### config.mk
export PLATFORM = ihp-sg13g2
export DESIGN_NAME = clk_sel_sequencer
export DESIGN_NICKNAME = d
export VERILOG_FILES = /design/src/rtl/clk_sel_sequencer.sv
export SDC_FILE = /design/constraint.sdc
export NUM_CORES = 1
export LEC_CHECK = 0
export BUFFER_PORTS_ARGS = -buffer_cell sg13g2_buf_4
export CAP_MARGIN = 20
export CORE_AREA = 18 18 81 84
export CTS_CLUSTER_DIAMETER = 60
export DETAILED_ROUTE_END_ITERATION = 16
export DIE_AREA = 0 0 99 102
export PLACE_DENSITY = 0.45
export SLEW_MARGIN = 20
export SYNTH_ARGS = -nofsm -noshare
export SYNTH_HDL_FRONTEND = slang
export SYNTH_SLANG_ARGS = --single-unit
### constraint.sdc
create_clock -name clk_i -period 2.4 [get_ports clk_i]
set_input_delay 0.12 -clock clk_i [delete_from_list [all_inputs] [get_ports clk_i]]
set_output_delay 0.12 -clock clk_i [all_outputs]
set_load 0.02 [all_outputs]
### src/rtl/clk_sel_sequencer.sv
// Sequences a 2:1 clock-mux select change: gate the downstream clock off,
// wait, move the select, wait, then re-enable the gate and pulse done.
// Runs on an always-on reference clock behind a valid/ready request port.
module clk_sel_sequencer #(
    parameter int unsigned GateCycles   = 4,
    parameter int unsigned SettleCycles = 4,
    parameter logic        DefaultSel   = 1'b0
) (
    input  logic clk_i,
    input  logic rst_ni,
    input  logic req_valid_i,
    output logic req_ready_o,
    input  logic req_sel_i,
    output logic clk_sel_o,
    output logic clk_en_o,
    output logic busy_o,
    output logic done_o
);

    localparam int unsigned MaxCycles = (GateCycles > SettleCycles) ? GateCycles : SettleCycles;
    localparam int unsigned CntWidth  = $clog2(MaxCycles + 1);

    // Counter reload values: a phase of N cycles counts N-1 down to 0.
    localparam logic [CntWidth-1:0] GateLoad   = CntWidth'(GateCycles - 1);
    localparam logic [CntWidth-1:0] SettleLoad = CntWidth'(SettleCycles - 1);

    // Reject parameter sets that would leave a phase with zero length.
    if (GateCycles < 1 || SettleCycles < 1) begin : g_bad_params
        $error("clk_sel_sequencer: GateCycles and SettleCycles must be >= 1");
    end

    typedef enum logic [1:0] {
        IDLE     = 2'd0,
        GATE_OFF = 2'd1,
        SWITCH   = 2'd2,
        GATE_ON  = 2'd3
    } state_e;

    state_e                state_q;
    logic [CntWidth-1:0]   cnt_q;
    logic                  sel_q;
    logic                  en_q;
    logic                  done_q;
    logic                  target_q;
    logic                  accept_c;

    // GATE_ON is the single done cycle; it already accepts the next request
    // so back-to-back sequences run with no idle gap.
    assign req_ready_o = (state_q == IDLE) || (state_q == GATE_ON);
    assign busy_o      = !req_ready_o;
    assign accept_c    = req_valid_i && req_ready_o;

    assign clk_sel_o = sel_q;
    assign clk_en_o  = en_q;
    assign done_o    = done_q;

    // Sequencer FSM with registered select, enable and done outputs.
    always_ff @(posedge clk_i or negedge rst_ni) begin
        if (!rst_ni) begin
            state_q  <= IDLE;
            cnt_q    <= '0;
            sel_q    <= DefaultSel;
            en_q     <= 1'b1;
            done_q   <= 1'b0;
            target_q <= DefaultSel;
        end else begin
            done_q <= 1'b0;
            case (state_q)
                IDLE, GATE_ON: begin
                    state_q <= IDLE;
                    if (accept_c) begin
                        target_q <= req_sel_i;
                        if (req_sel_i == sel_q) begin
                            done_q <= 1'b1;
                        end else begin
                            state_q <= GATE_OFF;
                            en_q    <= 1'b0;
                            cnt_q   <= GateLoad;
                        end
                    end
                end
                GATE_OFF: begin
                    if (cnt_q == '0) begin
                        state_q <= SWITCH;
                        sel_q   <= target_q;
                        cnt_q   <= SettleLoad;
                    end else begin
                        cnt_q <= cnt_q - CntWidth'(1);
                    end
                end
                SWITCH: begin
                    if (cnt_q == '0) begin
                        state_q <= GATE_ON;
                        en_q    <= 1'b1;
                        done_q  <= 1'b1;
                    end else begin
                        cnt_q <= cnt_q - CntWidth'(1);
                    end
                end
                default: state_q <= IDLE;
            endcase
        end
    end

    // Requester must hold the select stable while a request is stalled.
    a_req_sel_stable: assert property (@(posedge clk_i) disable iff (!rst_ni)
        (req_valid_i && !req_ready_o) |=> $stable(req_sel_i));

endmodule
== Word-level counts from Yosys, hierarchy flattened ==
Index checks and enable logic that the tools add are counted.

* Register bits after elaboration: 9
* Output and inout bits: 5
* Word-level logic and storage cells: 46

* $add $sub $neg: 1
* Equal/unequal tests: 9
* Muxes and demuxes: 18
* Reductions and logical operators: 12

{| class="wikitable"
|+ Operator list
! kind !! number
|-
| 3-bit two-way mux || 4
|-
| 2-bit inequality test (second input constant) || 5
|-
| 3-bit case mux with 3 select lines || 1
|-
| 1-bit two-way mux || 8
|-
| 2-bit case mux with 3 select lines || 1
|-
| 2-bit AND reduction || 3
|-
| 2-bit equality test (second input constant) || 2
|-
| 2-bit two-way mux || 2
|-
| 1-bit case mux with 2 select lines || 2
|-
| 4-bit AND reduction || 1
|-
| 3-bit logical NOT || 1
|-
| 3-bit AND reduction || 1
|-
| 3-bit by 1-bit subtractor with 3-bit output (second input constant) || 1
|-
| 2-bit by 1-bit equality test with 1-bit output (second input constant) || 1
|-
| 2-bit logical NOT || 1
|-
| 2-bit nonzero test || 1
|-
| 2-bit OR reduction || 1
|-
| 1-bit equality test || 1
|-
| 1-bit logical AND || 1
|-
| 1-bit logical NOT || 1
|-
| 1-bit logical OR || 1
|}

== Depth between registers and ports, before layout ==
* Word-level depth: 5
* Mapped depth: 4
* Gate-level depth less buffers: 4

== Worst setup path after synthesis ==
OpenSTA, ideal clock, no wires.

* Path type: register -> register
* From: register state_q[0]
* To: register cnt_q[0]
* Setup time: 137 ps
* Arrival time: 816 ps
* Data required time: 2263 ps
* Slack: 1447 ps
* Cell stages (with the launch flop): 5
* Buffers on the path: 0
* Cells stage by stage: dfrbpq_1 xnor2_1 inv_2 a21oi_1 a221oi_1

* Word-level cells in the longest chain between the ends: 5
* Elaborated cells between the ends (all ways): 12

{| class="wikitable"
|+ RTL lines
! what !! RTL line !! text
|-
| start, declared || 39 || <nowiki>state_e state_q;</nowiki>
|-
| start signal, assigned || 60 || <nowiki>state_q <= IDLE;</nowiki>
|-
| start signal, assigned || 70 || <nowiki>state_q <= IDLE;</nowiki>
|-
| start signal, assigned || 76 || <nowiki>state_q <= GATE_OFF;</nowiki>
|-
| 2-bit equality test / 2-bit logical NOT (equally long branches) || 49 || <nowiki>assign req_ready_o = (state_q == IDLE) || (state_q == GATE_ON);</nowiki>
|-
| 1-bit logical OR * || 49 ||
|-
| net req_ready_o || 12 || <nowiki>output logic req_ready_o,</nowiki>
|-
| 1-bit logical AND * || 51 || <nowiki>assign accept_c = req_valid_i && req_ready_o;</nowiki>
|-
| 2-bit inequality test (no source line) * || -- ||
|-
| 3-bit AND reduction (no source line) * || -- ||
|-
| end signal, assigned || 78 || <nowiki>cnt_q <= GateLoad;</nowiki>
|-
| end signal, assigned || 86 || <nowiki>cnt_q <= SettleLoad;</nowiki>
|-
| end signal, assigned || 88 || <nowiki>cnt_q <= cnt_q - CntWidth'(1);</nowiki>
|-
| end, declared || 40 || <nowiki>logic [CntWidth-1:0] cnt_q;</nowiki>
|}

The timed path passes the listed nets; every way through them passes the cells marked *.
A chain may end at the register's enable or synchronous reset.

== Worst setup path in the final report ==
* From: register state_q[1]
* To: output req_ready_o

* Word-level cells in the longest chain between the ends: 2
* Elaborated cells between the ends (all ways): 3

{| class="wikitable"
|+ RTL lines
! what !! RTL line
|-
| 2-bit equality test / 2-bit logical NOT (equally long branches) || 49
|-
| 1-bit logical OR * || 49
|-
| end, declared || 12
|}

Mark *: on every way between the ends. The rest lies on a longest branch, timed or not.

==> qor.yml <==
outcome: "completed"
critPathMaxStageDelay_ns: 0.26
area_of_the_core_um2: 4010
timing_worst_setup_path_type: "reg2out"
cts.sink_count: 9
metal3WireLength_um: 560
grt_setup_unrepaired: "false"
synth_simple_gate_area_share: 0.226
initialDrtViolationCount: 7
layout_min_cycle_time_ns: 0.973
cp_top_family: "XOR/XNOR gates"
combinational_family_with_the_most_area_after_synthesis: "simple AND/OR/NAND/NOR gates"
cts.repair_timing.setup_buffer_count: 0
start_kind: "flip-flop"
final_util: 0.237
drt-pass1-iter-count: 4
synth_cell_types: 18
layout-drive-gt1-share: 0.207
design.die.area_um2: 10100
grt_start_max_net_pins: 7
final.setup.worst_slack_ns: 1.43
syn_area_um2: 795
mean_instance_size_in_the_synthesized_netlist_um2: 17.7
die-width_um: 99
worst_skew_pair.late_latency_ns: 0.16
dp_slack_ns: 1.48
clock_tree_from_tritoncts: "built"
ys_ff_latch: 9
total_leakage_power_uw: 0.194
first_pass_grt_wire_length_um: 2280
via_count: 326
detailroute.wirelength.metal4_um: 0
power_density_nw_per_um2: 689
finalSetupTns_ns: 0
r2r_start: "state_q[1]"
worst_slew_pin_slew_ns: 0.272
setup_viol: 0
most-common-layout-cells: "sg13g2_dfrbpq_1 (9), sg13g2_buf_4 (8), sg13g2_nand2_1 (6), sg13g2_inv_1 (4), sg13g2_nand3_1 (4)"
core.rowCount: 17
floorplan.tapcells: 0
grt_use_total: 0.0222
timing_max_transition_violations_final: 0
critPathLaunch: "state_q[1]"
maxCapViolations: 0
drtAntennaViolNets: 0
max-clock-path-buffers: 2
critPathArrivalTime_ns: 0.85
areaGrowthSynthToFinish_pct: 19.6
die_h_um: 102
metal2Wirelength_um: 814
yosys_most_used_dff: "sg13g2_dfrbpq_1"
cts_hold_buf: 0
post_synth_xor_area_fraction: 0.0731
first_global_vias: 357
timing.critical_path.to_type: "output port"
initial_core_util: 0.198
ctsHtreeMaxLevel: 1
post_cts_resized: 0
final_net_count: 63
wire_per_inst_um: 23.7
totalWireLength_um: 1370
slew-limit-headroom: 0.892
period_share: 0.406
path_buf_inv: 1
cts.root.buffer_cell: "sg13g2_buf_2"
cp_slowest_cell: "sg13g2_xnor2_1"
viasPerCell: 5.62
final.setup_skew_ns: 0.00453
io_pins: 9
synthesized_netlist_cell_count: 45
synthesis.nets: 49
number_of_drc_violations_after_detailed_routing: 0
path_clk_slew_ns: 0.06
yosys-mux-area-fraction: 0.0457
hp-class: "in2async"
gp_congestion: 0.439
ys_seq_area_frac: 0.555
grt_antenna_before_repair: 0
cts_buffers: 3
data_required_time_of_the_critical_path_ns: 2.28
layout.cells.most_common: "sg13g2_dfrbpq_1"
fanout_violations: 0
timing_hold_violations_final: 0
peak_supply_drop_uv: 5060
io_buffers: 8
crit_path_cell_trace: "xnor2_1 > buf_4"
aggregate_global_routing_overflow: 0
n_antenna_cell: 0
place_hpwl_um: 1120
max_freq_mhz: 1030
synth-compound-area-share: 0.0708
synth_warnings: 1
path_max_fanout: 6
[synthesized netlist by cell type, drive strengths merged (2+ instances only)]
| library cell | number | area (um2) |
|---|---|---|
| dfrbpq | 9 | 441 |
| xor2 | 2 | 29.0 |
| nor2b | 3 | 27.2 |
| nor2 | 3 | 21.8 |
| o21ai | 2 | 18.1 |
| mux2 | 2 | 36.3 |
| nand2 | 6 | 43.5 |
| xnor2 | 2 | 29.0 |
| inv | 4 | 23.6 |
| nand3 | 4 | 36.3 |
| a221oi | 2 | 29.0 |
[per-layer routing]
metal   vias to the layer above  track usage  part of all wire
Metal5                        -            0                 0
Metal4                        0            0                 0
Metal3                        0       0.0316              0.41
Metal2                      140       0.0602              0.59
Metal1                      186            -                 -
[path summary, 6_finish.rpt]
kind                                to  slack (ns)  cells past startpoint
min in group clk_i            target_q        0.17                      2
setup reg to reg              cnt_q[2]        1.47                      3
max in group asynchronous       done_o        2.04                      2
setup / recovery           req_ready_o        1.43                      2
hold reg to reg               clk_en_o        0.30                      2
hold / removal              state_q[0]        0.15                      1
[state kept, by name (all words and copies together), names as in the netlist]
| register | flops |
|---|---|
| clk_en_o | 1 |
| cnt_q | 3 |
| state_q | 2 |
| clk_sel_o | 1 |
| target_q | 1 |
| done_o | 1 |
[stage by stage]
step	hold slack (ns)	total power, uW	area, um2	std cells
finish	0.153	655	951	58
global route	0.146	698	951	58
CTS	0.149	662	951	58
detailed placement	0.285	604	918	54
global placement	0.288	603	918	54
floorplan	0.217	493	795	45
[cell type report]
cell class	instances	area, um2
Multi-Input combinational cell	32	330
Inverter	4	23.6
Clock buffer	3	27.2
Clock inverter	1	5.44
Sequential cell	9	441
Fill cell	286	3060
Timing Repair Buffer	9	123
[kinds of logic after synthesis]
group | count (synthesis)
buffers and inverters | 4
AO/OA/AOI/OAI | 5
flip-flops | 9
multiplexers | 2
AND/OR/NAND/NOR | 21
XOR/XNOR | 4
[where the power goes]
part / total [uW] / internal (uW) / switching (uW)
logic: 265 / 130 / 135
clock network: 57.7 / 26.1 / 31.5
registers: 332 / 294 / 38.5
total: 655 / 450 / 205
No activity file was read; power rests on OpenSTA's default activity.
